===== src/rtl/load_store_unit.sv =====
// rtl/load_store_unit.sv - MEM-stage load/store unit with sub-word read-modify-write
//
// Purpose: accepts one load or store per request, handles byte/halfword/word
// sizes with little-endian lanes, sign/zero extension on loads, and merges
// sub-word stores into the containing word via a read-modify-write cycle.
// The data memory has a registered read port (one cycle read latency).
//
// Ports:
//   clk, rst_n                        clock, asynchronous active-low reset
//   req_valid/req_ready               request handshake (ready low = stall)
//   req_we, req_size, req_signed      store/load, size (00 b, 01 h, 1x w), extension
//   req_addr, req_wdata               byte address, right-aligned store data
//   resp_valid, resp_rdata            one-cycle completion pulse and load result
//   misalign_err                      completion was a misaligned access
//   dmem_we, dmem_addr, dmem_wdata    data memory write enable, word address, write data
//   dmem_rdata                        data memory read data (one cycle after address)

module load_store_unit (
   input  logic        clk,
   input  logic        rst_n,
   input  logic        req_valid,
   output logic        req_ready,
   input  logic        req_we,
   input  logic [1:0]  req_size,
   input  logic        req_signed,
   input  logic [31:0] req_addr,
   input  logic [31:0] req_wdata,
   output logic        resp_valid,
   output logic [31:0] resp_rdata,
   output logic        misalign_err,
   output logic        dmem_we,
   output logic [31:0] dmem_addr,
   output logic [31:0] dmem_wdata,
   input  logic [31:0] dmem_rdata
);

   typedef enum logic [1:0] {
      IDLE      = 2'd0,
      LOAD_WAIT = 2'd1,
      RMW_WAIT  = 2'd2
   } state_t;

   state_t      state;
   logic [31:0] cap_addr;
   logic [15:0] cap_wdata;
   logic [1:0]  cap_size;
   logic        cap_signed;

   logic        accept;
   logic        req_word;
   logic        req_half;
   logic        misaligned;
   logic        cap_word;
   logic        cap_half;
   logic [7:0]  sel_byte;
   logic [15:0] sel_half;
   logic [31:0] load_ext;
   logic [31:0] merged;

   assign req_ready  = (state == IDLE);
   assign accept     = req_valid & req_ready;

   // Size 11 is treated as a word access.
   assign req_word   = req_size[1];
   assign req_half   = (req_size == 2'b01);
   assign misaligned = (req_half & req_addr[0]) | (req_word & (req_addr[1:0] != 2'b00));

   assign cap_word   = cap_size[1];
   assign cap_half   = (cap_size == 2'b01);

   // In IDLE the memory sees the incoming request address so that the read
   // data is available in the following (wait) cycle.
   assign dmem_addr  = (state == IDLE) ? {req_addr[31:2], 2'b00} : {cap_addr[31:2], 2'b00};

   // Write happens either directly for an aligned word store, or in the
   // RMW wait cycle with the merged word. Reset forces it low asynchronously.
   assign dmem_we    = rst_n & ((state == RMW_WAIT) |
                                (accept & req_we & req_word & ~misaligned));

   assign dmem_wdata = (state == IDLE) ? req_wdata : merged;

   // Lane selection and extension of the returned word, using captured fields.
   always_comb begin
      sel_byte = dmem_rdata[{cap_addr[1:0], 3'b000} +: 8];
      sel_half = dmem_rdata[{cap_addr[1], 4'b0000} +: 16];
      load_ext = dmem_rdata;
      if (cap_half)
         load_ext = {{16{cap_signed & sel_half[15]}}, sel_half};
      else if (!cap_word)
         load_ext = {{24{cap_signed & sel_byte[7]}}, sel_byte};
   end

   // Replace the addressed lane of the old word with the captured store data.
   always_comb begin
      merged = dmem_rdata;
      if (cap_half)
         merged[{cap_addr[1], 4'b0000} +: 16] = cap_wdata;
      else if (!cap_word)
         merged[{cap_addr[1:0], 3'b000} +: 8] = cap_wdata[7:0];
   end

   always_ff @(posedge clk or negedge rst_n) begin
      if (!rst_n) begin
         state        <= IDLE;
         cap_addr     <= 32'd0;
         cap_wdata    <= 16'd0;
         cap_size     <= 2'd0;
         cap_signed   <= 1'b0;
         resp_valid   <= 1'b0;
         resp_rdata   <= 32'd0;
         misalign_err <= 1'b0;
      end else begin
         resp_valid   <= 1'b0;
         resp_rdata   <= 32'd0;
         misalign_err <= 1'b0;
         case (state)
            IDLE: begin
               if (accept) begin
                  cap_addr   <= req_addr;
                  cap_wdata  <= req_wdata[15:0];
                  cap_size   <= req_size;
                  cap_signed <= req_signed;
                  if (misaligned) begin
                     resp_valid   <= 1'b1;
                     misalign_err <= 1'b1;
                  end else if (req_we && req_word) begin
                     resp_valid <= 1'b1;
                  end else if (req_we) begin
                     state <= RMW_WAIT;
                  end else begin
                     state <= LOAD_WAIT;
                  end
               end
            end
            LOAD_WAIT: begin
               resp_valid <= 1'b1;
               resp_rdata <= load_ext;
               state      <= IDLE;
            end
            RMW_WAIT: begin
               resp_valid <= 1'b1;
               state      <= IDLE;
            end
            default: begin
               state <= IDLE;
            end
         endcase
      end
   end

endmodule


===== config.mk =====
export PLATFORM = ihp-sg13g2
export DESIGN_NAME = load_store_unit
export DESIGN_NICKNAME = d
export VERILOG_FILES = /design/src/rtl/load_store_unit.sv
export SDC_FILE = /design/constraint.sdc
export NUM_CORES = 1
export LEC_CHECK = 0
export ABC_AREA = 1
export BUFFER_PORTS_ARGS = -buffer_cell sg13g2_buf_4
export CAP_MARGIN = 20
export CORE_ASPECT_RATIO = 0.6
export CORE_UTILIZATION = 48
export DETAILED_ROUTE_END_ITERATION = 12
export HOLD_SLACK_MARGIN = 0.05
export PLACE_DENSITY = 0.74
export SYNTH_ARGS = -nofsm -noshare
export SYNTH_HDL_FRONTEND = slang
export SYNTH_SLANG_ARGS = --single-unit

===== constraint.sdc =====
create_clock -name clk -period 1.1 [get_ports clk]
set_input_delay 0.055 -clock clk [delete_from_list [all_inputs] [get_ports clk]]
set_output_delay 0.055 -clock clk [all_outputs]
set_load 0.01 [all_outputs]

==> flow_results.org, run 1 <==
** Finish
- Relative to the synthesized area, the layout overhead comes to 84.7%.
- Leaving out fill and tap cells, the most frequent cell in the layout is sg13g2_buf_4.
- Final std cell area, no fill :: 19,800 sq um
- In the final layout, the share of cells above drive strength 1 is 0.417.
- N_diodes :: 0
- The library cells used most frequently in the layout, excluding fill and tap cells, are sg13g2_buf_4 (191), sg13g2_nand2_1 (162), sg13g2_inv_1 (97), sg13g2_o21ai_1 (89), sg13g2_dfrbpq_1 (82).
- Count of nets after finishing :: 1,393
- Layout Utilization :: 0.908

** Yosys
- Mean instance size in the synthesized netlist :: 12.5 sq um
- Top cells by area in the synthesized netlist :: sg13g2_dfrbpq_1 (40%), sg13g2_nand2_1 (14%), sg13g2_a21oi_1 (7.9%)
- Post-synth top area cell :: sg13g2_dfrbpq_1
- For this run, the number of Yosys warnings is 1.
- After synthesis the netlist holds a flip-flop and latch count of 87.
- After technology mapping, the gate count stands at 860.
- Of the post-synthesis cell area, the dominant cell type holds 0.397.
- The share of the Yosys chip area taken by registers is 0.397.
- The synthesized netlist occupies a cell area of 10,700 sq um.
- Number of distinct library cells after synthesis :: 25

** Timing
- Peak clock frequency supported by timing :: 657 MHz
- Setup slack on the critical path of the routed design comes to -0.422 ns.
- Dividing the final minimum period by the clock period gives 1.38.
- Number of pins with negative max-slew slack in the final report :: 0
- Worst Clk Skew :: between 0.006 and 0.007 ns
- The max-fanout violation count came to 1.
- At the pin with the least slew margin, the transition time is 0.308 ns.
- The final hold violation count was 0.
- Setup repair after global routing missed its margin :: yes
- Max transition margin :: 0.877
- Setup Viol. Count Final :: 145
- Counting I/O delays and the setup requirement, the final critical path takes approximately 1.5 ns.

** Power
- In this run the power density over the cells is 615 nW/um^2.
- In this run the static leakage power is 425 nW.
- Worst ir drop on vdd :: 10.5 mV

** GRT
- Total routing usage reported by global routing :: 0.143
- The total overflow left after global routing is 0.
- The first global-routing pass estimated 55.5 mm of wire.
- The via count of the first global-routing pass was 7,723.
- Entering global routing, the biggest net connects 17 pins.
- Antenna violations before repair :: 0

** Clocking
- The tree is rooted in a sg13g2_buf_8.
- Number of H-tree levels :: 4
- TritonCTS built the clock tree.
- At the later pin of the worst-skew pair, clock insertion delay measures ~0.3 ns.
- No sink is reached through more buffers than the 2 on the longest clock path.
- Clock tree synthesis inserted a total of 17 buffers.
- Clock-pin slew was measured on the worst setup and hold paths at 0.03 ns.
- The tree built by TritonCTS fans out to between 80 and 90 sinks.

** Drt
- The routed design has about 46 mm of wire.
- Post-detailed-route via-to-cell ratio :: 6.66
- DRC :: 0
- Violation count after the first detailed-routing iteration :: 1,026
- Metal2 wire length :: 20.4 mm
- Routed vias :: 8,639
- Dividing the detail-routed wire length by the instance count gives 35.4 um.
- For this run, the detailed router's first-pass iteration total came to 5.
- Residual antenna-violating net count after detailed routing :: 0
- Total length of routed Metal4 wires :: 6.27 mm
- After detailed routing, the Metal3 layer carries 18.6 mm of wire.

** Placement
- Routability-driven placement finished with a final weighted congestion of about 0.57.
- Port Buf Inserts :: 200
- Detailed placer's ending HPWL :: 25.5 mm
- Post-placement cell area :: 14,600 sq um

** Critical path
- Class of the most critical setup path :: register to primary output
- Data on the critical path is required at its endpoint by ~1.0 ns.
- CP startpoint :: cap_addr[1]
- Arrival @ worst endpoint :: 1.47 ns
- Worst r2r src :: cap_addr[1]
- Along the worst path, the maximum fanout reaches 8.
- Worst Setup End Kind :: primary output
- In this run the register-to-register setup slack is -0.27 ns.
- Kind of start point of the critical path :: register

** Outcome
- Failing checks :: fanout limit, setup timing
- The run finished, with violations left.

** Die
- The flow inserted 0 tap cells.
- Pin placement for this block handled 203 I/O pins.
- Starting density of the core :: 0.492
- Number of standard-cell rows in the floorplan :: 30
- The floorplan step set the die height to 151 um.
- The floorplan step set the die width to 228 um.
- The floorplan step defined a die boundary enclosing 34,400 sq um.
- In this run the standard cell core region covers 21,800 sq um.

** Hold path
- Worst min-delay path category :: primary input to register
- Critical hold path startpoint :: dmem_rdata[22]

** Run
- Max-cap violations in this run came to 0.
-- kinds of logic (layout without fill, tap and decap cells) --
| group | count (synthesis) | in the layout | synth area share |
|---|---|---|---|
| buf+inv | 158 | 594 | 0.104 |
| simple gates | 393 | 393 | 0.296 |
| compound gates | 208 | 208 | 0.180 |
| other cells | 1 | 2 | 0.000676 |
| mux | 13 | 13 | 0.0220 |
| flops | 87 | 87 | 0.397 |
-- routing by layer --
layer	global-route usage	share of wire
Metal3	0.233	0.40
Metal2	0.341	0.44
Metal4	0.00794	0.14
Metal5	0.00224	0.016
-- critical path: stages (launching register included) --
cell	delay, ns
sg13g2_dfrbpq_2	0.21
sg13g2_buf_8	0.09
sg13g2_inv_8	0.03
sg13g2_buf_16	0.07
sg13g2_nand3_1	0.16
sg13g2_buf_8	0.15
sg13g2_nand2_1	0.04
sg13g2_nand3_1	0.11
sg13g2_nand3_1	0.10
sg13g2_nand2_1	0.10
sg13g2_buf_4	0.10
-- what timing repair did --
action,in CTS,in global routing
hold buffers,70,1
pin swaps,15,62
setup buffers,24,36
endpoints found under the hold margin,64,1
resized for setup,206,187
setup endpoints to repair,65,145
-- state kept, by name, indices dropped and copies added (netlist names) --
signal and flops:
cap_size 2, misalign_err 1, resp_valid 1, cap_signed 1, state 2, resp_rdata 32, cap_wdata 16, cap_addr 32
-- synthesized netlist by cell type --
library cell and count:
sg13g2_a21o_1 2, sg13g2_a21oi_1 93, sg13g2_a22oi_1 24, sg13g2_buf_1 36
sg13g2_buf_2 20, sg13g2_buf_4 4, sg13g2_buf_8 4, sg13g2_dfrbpq_1 87
sg13g2_inv_1 91, sg13g2_inv_2 2, sg13g2_inv_4 1, sg13g2_mux2_1 13
sg13g2_nand2_1 206, sg13g2_nand2b_1 5, sg13g2_nand3_1 31, sg13g2_nand4_1 1
sg13g2_nor2_1 84, sg13g2_nor2_2 23, sg13g2_nor2b_1 7, sg13g2_nor2b_2 20
sg13g2_nor3_1 12, sg13g2_nor3_2 3, sg13g2_o21ai_1 89, sg13g2_or2_1 1
sg13g2_tielo 1
-- report_power, final --
| part | internal, W | switching [W] | total, W |
|---|---|---|---|
| sequential | 0.00463 | 0.000197 | 0.00482 |
| combinational | 0.00212 | 0.00192 | 0.00404 |
| clock | 0.00220 | 0.00113 | 0.00333 |
-- path summary, 6_finish.rpt --
path	endpoint	cells past startpoint
max	dmem_wdata[7]	10
min	resp_rdata[6]	4
max reg2reg	resp_rdata[26]	12
min reg2reg	cap_addr[5]	2
max in group asynchronous	cap_addr[9]	3
min in group asynchronous	cap_addr[23]	2
-- area by class of cell --
type / count / area, sq um
Timing Repair Buffer: 474 / 8240
Multi-Input combinational cell: 614 / 5950
Sequential cell: 87 / 4270
Fill cell: 486 / 2000
Clock buffer: 17 / 749
Inverter: 94 / 555
Clock inverter: 9 / 49.0
Tie cell: 2 / 14.5
-- per-stage QoR --
stage	std cells	setup TNS [ns]	power [W]	hold WS (ns)	setup WS (ns)
after floorplan	861	0	0.00601	0.114	0.102
after global placement	1150	0	0.00727	0.198	0.0238
after detailed placement	1150	-0.115	0.00731	0.199	-0.0265
after CTS	1269	-10.35	0.0113	0.0508	-0.229
after global routing	1297	-29.23	0.0125	0.0791	-0.470
final	1297	-22.98	0.0122	0.101	-0.422
Power figures use the tool's default switching activity.
==> inputs of run 2 (changes only) <==
==> constraint.sdc (replaced) <==
create_clock -name clk -period 1.35 [get_ports clk]
set_input_delay 0.0675 -clock clk [delete_from_list [all_inputs] [get_ports clk]]
set_output_delay 0.0675 -clock clk [all_outputs]
set_load 0.01 [all_outputs]
==> run 2 against run 1 <==
Effect of this change: the flow still finishes with violations (fanout limit, setup timing); core utilization down 14 points; routed wire length down 29%; clock skew up 0.0052 ns; first-iteration DRC count down 54%; via count down 19%; register-to-register slack better by 0.36 ns; highest routed layer unchanged; sequential cell count unchanged; setup slack better by 0.40 ns.
==> flow_results.org, run 2 (synthesized netlist as in run 1, its figures left out) <==
** Outcome
- Result of the run :: complete, but fails checks
- Failing checks :: fanout limit, setup timing

** Critical path
- On the critical path, the stage with the largest delay is an instance of sg13g2_dfrbpq_2.
- Slack of the worst reg-to-reg path :: 0.09 ns
- Of all nets on the critical path, the largest fanout is 6.
- WP data required :: 1.28 ns
- CP startpoint :: cap_addr[1]
- Longest individual stage delay on the worst path :: roughly 0.23 ns
- Kind of start point of the critical path :: register
- Worst Setup End Kind :: primary output
- Counting cells, the worst reg-to-reg path comes to 7.
- The critical path goes through inv_4, buf_8, buf_1, nand2_2, nor2_1, o21ai_1, a22oi_1, buf_4.
- In this run the critical register-to-register path is launched from cap_addr[1].
- By startpoint and endpoint, the worst setup path is classified as register to primary output.
- Capture point of the worst path :: dmem_wdata[13]
- The worst register-to-register path ends at resp_rdata[16].
- Arrival @ worst endpoint :: 1.30 ns

** Clocking
- CTS saw 87 sinks.
- Counting the buffers created by CTS gives 17.
- Insertion delay to the later sink of the worst-skew pair :: 0.30 ns
- Number of H-tree levels :: 4
- Clock tree from TritonCTS :: built
- Maximum buffer depth of the clock tree :: 2
- CTS placed an instance of sg13g2_buf_8 at the clock tree root.
- Clock-pin slew of the registers on the worst-case setup and hold paths :: 0.03 ns

** Die
- about 200 I/O pins were placed.
- Die area :: roughly 34,000 sq um
- Horizontal die dimension :: 228 um
- Chip Height :: roughly 150 um
- Well Taps :: 0
- Number of standard-cell rows in the floorplan :: 30
- Total core area :: 21,800 sq um
- For this configuration, the core starts out at a cell density of 0.492.

** Power
- Worst ir drop on vdd :: 19.9 mV
- Power consumption :: 0.00886 W
- Internal :: 0.00670 W
- Part of the power in the clock network :: 0.301
- Comb power frac :: 0.260
- Of the total power, registers draw 0.439.
- Standby leakage power :: 478 nW
- Summed over all nets, the switching power comes to about 0.0022 W.
- Of the total power, the share spent switching nets is 0.244.
- Dividing total power by cell area gives a power density of 530 nW/um^2.

** Placement
- Detailed placer's ending HPWL :: 25.0 mm
- In this run the cell area measured after placement is 14,000 sq um.
- At the end of routability-driven placement, the weighted congestion stood at between 0.5 and 0.6.
- Number of cells in the design after placement :: 1,113
- During placement, the flow inserted port buffers numbering 200.

** Finish
- Share of layout cells above drive strength 1 :: 0.310
- Number of inserted filler cells in the final layout :: about 1,000
- The largest registers in the layout are cap_addr (32), resp_rdata (32), cap_wdata (16).
- The net count of the finished layout is 1,327.
- The library cells used most frequently in the layout, excluding fill and tap cells, are sg13g2_buf_4 (221), sg13g2_nand2_1 (192), sg13g2_inv_1 (98), sg13g2_o21ai_1 (89), sg13g2_dfrbpq_1 (85).
- N_diodes :: 0
- Measured on the finished design, the core utilization comes to 0.767.
- Area Growth Syn to Fin :: 55.9%
- Final cell count without fillers :: 1,231
- The finished cells cover 16,700 sq um.
- Most common cell after layout, fill and taps aside :: sg13g2_buf_4

** Timing
- The max-fanout violation count came to 1.
- Setup violations remaining at the end of the flow were counted as 1.
- Final number of hold-violating endpoints :: 0
- Setup repair after global routing could not meet its margin everywhere.
- Setup ws final :: -0.0173 ns
- In the finished design, the share of the clock period the worst path needs comes to 1.01.
- The worst pin sits at a relative slew slack of 0.876.
- Transition at the pin with the smallest max-transition slack :: 0.310 ns
- After layout, the minimum clock period comes to between 1 and 1.5 ns.
- Peak clock frequency supported by timing :: between 700 and 800 MHz
- On the final layout, the worst clock skew is 0.0115 ns.
- The number of pins exceeding their max-slew limit in the final report was 0.

** Drt
- Dividing the detail-routed wire length by the instance count gives between 20 and 30 um.
- For this block, the routed nets add up to 32.5 mm of wire.
- Total length of routed Metal4 wires :: roughly 1.1 mm
- Residual antenna-violating net count after detailed routing :: 0
- The first detailed-routing pass ran for 5 iterations.
- Metal3 WL post-DR :: 15.8 mm
- Summing over every cut layer, the via total after detailed routing is ~7,000.
- Violation count after the first detailed-routing iteration :: 475
- DRC :: 0
- In the routed layout, each cell is associated on average with a via count of 5.66.
- Metal2 wire length :: 15.3 mm

** GRT
- Across every metal layer, demand over resource in global routing totals 0.123.
- Overall overflow remaining after global route :: 0
- The number of antenna violations at the first check in global routing is 0.
- Maximum number of pins on one net before global-route repair :: 17
- Wire length of the first global-routing pass :: 48.3 mm
- The via count of the first global-routing pass was 7,108.

** Run
- Across the run, the number of max-cap violations was 0.

** Hold path
- The worst hold path belongs to the class primary input to register.
## run 2: cell types whose count changed in the layout (fill, tap and decap cells not counted), sizes merged
cell,change
dlygate4sd3,-4
dlygate4sd2,+1
buf,-63
## run 2: worst min-delay path by stage
stage                     endpoint            from  depth (start not counted)  slack, ns
CTS                 resp_rdata[29]  dmem_rdata[29]                          5       0.06
detailed placement        state[0]          req_we                          2       0.21
global placement          state[0]          req_we                          2       0.21
floorplan                 state[0]          req_we                          1       0.13
global route         resp_rdata[3]  dmem_rdata[19]                          4       0.06
finish              resp_rdata[29]  dmem_rdata[29]                          5       0.08
## run 2: layout make-up
cell class / instances / area (sq um) / area share
repair buffers: 408 / 5630 / 0.336
multi-input cells: 614 / 5500 / 0.329
flip-flops and latches: 87 / 4270 / 0.255
clock buffers: 17 / 749 / 0.0448
inverters: 94 / 528 / 0.0315
clock inverters: 9 / 49.0 / 0.00293
tie cells: 2 / 14.5 / 0.000867
## run 2: worst max-delay path, delay by kind of cell (launching register included)
| kind | cells | cell delay, ns |
|---|---|---|
| buf+inv | 4 | 0.39 |
| flops | 1 | 0.23 |
| simple gates | 2 | 0.16 |
| compound gates | 2 | 0.23 |
## run 2: stage by stage
stage	setup TNS [ns]	setup slack (ns)	hold slack (ns)
floorplan	0	0.352	0.126
global placement	0	0.156	0.212
detailed placement	0	0.0896	0.212
CTS	-0.0857	-0.0227	0.0605
global route	-1.25	-0.0819	0.0600
finish	-0.0173	-0.0173	0.0795
## run 2: repair_timing
action	4_1_cts	5_1_grt
endpoints found under the setup margin	55	55
pin swaps	10	14
hold buffers	68	0
resized for setup	44	74
setup buffers	12	12
hold endpoints to repair	63	0
## run 2: per-layer routing
layer / global-route usage / share of wire / up-vias
Metal1: - / - / 3561
Metal2: 0.276 / 0.47 / 3156
Metal3: 0.221 / 0.49 / 232
Metal4: 0.00132 / 0.035 / 24
Metal5: 0.00102 / 0.0067 / -
## run 2: power groups by stage
stage / clock network, W / logic (W) / registers, W
after floorplan: 0 / 0.00102 / 0.00387
after global placement: 0 / 0.00187 / 0.00390
after detailed placement: 0 / 0.00190 / 0.00391
after CTS: 0.00269 / 0.00213 / 0.00388
after global routing: 0.00281 / 0.00247 / 0.00391
final: 0.00267 / 0.00230 / 0.00389
==> inputs of run 3 (changes only) <==
--- a/config.mk
+++ b/config.mk
@@ -8,8 +8,8 @@
 export ABC_AREA = 1
 export BUFFER_PORTS_ARGS = -buffer_cell sg13g2_buf_4
 export CAP_MARGIN = 20
-export CORE_ASPECT_RATIO = 0.6
 export CORE_UTILIZATION = 48
+export CTS_CLUSTER_SIZE = 4
 export DETAILED_ROUTE_END_ITERATION = 12
 export HOLD_SLACK_MARGIN = 0.05
 export PLACE_DENSITY = 0.74
==> run 3 against run 2 <==
Effect of this change: the run ends with fanout limit unresolved; highest routed layer unchanged; clock skew hardly changed; global-route usage is 0.51 points lower; cell area is 0.62% lower; hold slack got worse by 0.017 ns; first-iteration DRC count rose by 3.4%; non-clock buffer count shrank 9; largest cell class is now multi-input gates; sequential share of layout area grew 0.18 points; sequential cell count did not move; combinational power fell by 3%; sequential power is essentially flat; setup slack improved by 0.024 ns.
==> flow_results.org, run 3 (synthesized netlist as in run 1, its figures left out) <==
** Outcome
- Result of the run :: complete, but fails checks
- The checks that failed: fanout limit.

** Clocking
- Number of H-tree levels :: 4
- Clock-pin slew was measured on the worst setup and hold paths at 0.03 ns.
- Clock latency on the worst-skew pair, taken at its later pin, is roughly 0.30 ns.
- The clock drives 87 sinks.
- Clock tree from TritonCTS :: built
- CTS placed an instance of sg13g2_buf_8 at the clock tree root.
- Number of clock buffers inserted by TritonCTS :: 17
- Maximum buffer depth of the clock tree :: 2

** Finish
- N_diodes :: 0
- Most common cell after layout, fill and taps aside :: sg13g2_buf_4
- The net count of the finished layout is approximately 1,300.
- Relative to the synthesized area, the layout overhead comes to 54.9%.
- Once layout is done, the placed cells without fillers occupy between 15,000 and 20,000 sq um.
- Highest-count cells in the layout ignoring fill and taps :: sg13g2_buf_4 (217), sg13g2_nand2_1 (190), sg13g2_inv_1 (98), sg13g2_o21ai_1 (89), sg13g2_a21oi_1 (87)
- The largest registers in the layout are cap_addr (32), resp_rdata (32), cap_wdata (16).
- In the final layout, the share of cells above drive strength 1 is 0.314.
- Once layout is complete, the utilization of the core stands at 0.756.

** Critical path
- The largest single stage delay on the critical path is 0.22 ns.
- Buffers plus inverters on the worst setup path :: 4
- Arrival @ worst endpoint :: 1.28 ns
- Among all stages on the critical path, the largest delay is contributed by sg13g2_dfrbpq_2.
- WP data required :: roughly 1.3 ns
- Number of cells on the critical path :: 9
- Worst Setup End Kind :: primary output
- Number of cells on the worst reg-to-reg path :: 7
- STA classifies the critical path startpoint as a register.
- Cell type group with the largest total delay on the critical path :: buffers and inverters
- Max FO, Critical Path :: 8
- Worst path cell trace :: buf_8, buf_16, nor3_2, buf_8, nand2_1, nand3_1, nand3_1, nand2_1, buf_4
- Class of the most critical setup path :: register to primary output

** Placement
- Final RePlAce weighted congestion :: 0.553
- Before CTS, the worst setup slack after placement is 0.139 ns.
- Once placement finished, the instance area stood at between 10,000 and 15,000 sq um.
- Port Buf Inserts :: 200
- Detailed placer's ending HPWL :: 23.2 mm

** Drt
- After detailed routing, the total wire length is 30.9 mm.
- In this run, the number of DRC markers left after iteration 0 of detailed routing was 491.
- For this block, the via count after detailed routing is a little under 7,000.
- For this run, design rule violations remaining after detail routing come to 0.
- Number of optimization iterations in the first detailed-route pass :: 5
- After detailed routing, the average wire length per cell comes to 25.3 um.
- The detail route stage leaves a number of antenna-violating nets equal to 0.
- In the routed layout, each cell is associated on average with a via count of roughly 5.7.

** Power
- Standby leakage power :: between 500 and 600 nW
- Net Sw Frac :: 0.236
- Worst ir drop on vdd :: 16.7 mV
- Power consumption :: 0.00875 W
- Internal :: 0.00669 W
- Comb power frac :: 0.257
- Of the total power, the clock network draws 0.299.
- Dividing total power by cell area gives a power density of 526 nW/um^2.
- Of the total power, registers draw 0.445.
- In this run the power spent charging and discharging nets is 0.00206 W.

** Timing
- Setup repair after global routing could not meet its margin everywhere.
- Transition at the pin with the smallest max-transition slack :: around 0.23 ns
- Clock skew on the completed layout was measured at 0.0110 ns.
- For the final routed database, the setup TNS stands at 0 ns.
- Post-layout minimum cycle time :: 1.34 ns
- The final hold violation count is 0.
- Once routing completed, OpenROAD measured the worst setup slack at 0.00696 ns.
- Of the available clock period, the critical path in the final layout requires 0.995.
- Setup violations remaining at the end of the flow were counted as 0.
- Number of pins with negative max-slew slack in the final report :: 0
- Max transition margin :: 0.907
- Number of max-fanout violations in the final report :: 1
- Peak clock frequency supported by timing :: 745 MHz

** Hold path
- Min-Delay Path Depth :: 3
- The min-delay analysis places its worst path in the category primary input to register.

** Die
- Well Taps :: 0
- Row generation in the floorplan step produced 39 rows.
- The initial utilization of the core area, before any placement, comes to 0.488.
- Horizontal die dimension :: 185 um
- Chip Height :: 185 um
- Total core area :: 22,000 sq um
- Die area :: about 34,000 sq um
- Total I/O pin count :: 203

** GRT
- After global routing the overflow that remains totals 0.
- The number of antenna violations at the first check in global routing was 0.
- The first global-routing pass estimated 46.0 mm of wire.
- Across every metal layer, demand over resource in global routing totals 0.118.
- Maximum number of pins on one net before global-route repair :: 17
- The via count of the first global-routing pass came to 6,752.

** Run
- Across the run, the number of max-cap violations was 0.
[run 3: changes by cell type in the layout (fill, tap and decap cells not counted), sizes merged]
cell	previous run	this run
buf	357	347
dlygate4sd3	67	69
dlygate4sd2	1	0
[run 3: power by group through the flow]
stage                     sequential (W)  clock [W]  combinational (W)
after CTS                        0.00388    0.00265            0.00207
after detailed placement         0.00390          0            0.00183
after global placement           0.00390          0            0.00182
after floorplan                  0.00387          0            0.00102
final                            0.00389    0.00261            0.00224
after global routing             0.00391    0.00275            0.00242
[run 3: tightest hold or removal path: cells and delay by family]
family | cells | cell delay (ns)
buffers and inverters | 1 | 0.06
AOI/OAI and AO/OA | 2 | 0.18
[run 3: worst paths after layout]
| kind | from | to | slack (ns) |
|---|---|---|---|
| max | cap_addr[1] | dmem_wdata[2] | 0.007 |
| min | dmem_rdata[21] | resp_rdata[5] | 0.06 |
| max reg2reg | cap_addr[0] | resp_rdata[0] | 0.04 |
| min reg2reg | cap_addr[27] | cap_addr[27] | 0.29 |
| max in group asynchronous | rst_n | cap_wdata[9] | 0.51 |
| min in group asynchronous | rst_n | cap_addr[27] | 0.34 |
[run 3: through the flow]
| stage | std cells | hold slack, ns |
|---|---|---|
| detailed placement | 1112 | 0.216 |
| global placement | 1112 | 0.214 |
| finish | 1222 | 0.0625 |
| CTS | 1210 | 0.0634 |
| floorplan | 861 | 0.126 |
| global route | 1222 | 0.0829 |
[run 3: layout make-up]
| cell class | instances | area, sq um |
|---|---|---|
| clock inverters | 9 | 49.0 |
| repair buffers | 399 | 5500 |
| fillers | 948 | 5370 |
| inverters | 94 | 528 |
| multi-input cells | 614 | 5520 |
| clock buffers | 17 | 749 |
| tie cells | 2 | 14.5 |
| flip-flops and latches | 87 | 4270 |
[run 3: per-layer routing]
metal	vias to the layer above	track usage	wire length, um
Metal5	-	0	29
Metal4	4	0.00198	1260
Metal3	216	0.191	14000
Metal2	3200	0.290	15600
Metal1	3540	-	-
[run 3: what timing repair did]
action	CTS	global route
hold buffers	69	0
pin swaps	7	25
endpoints found under the setup margin	52	53
endpoints found under the hold margin	66	0
gates resized for setup	69	72
setup buffers	3	14
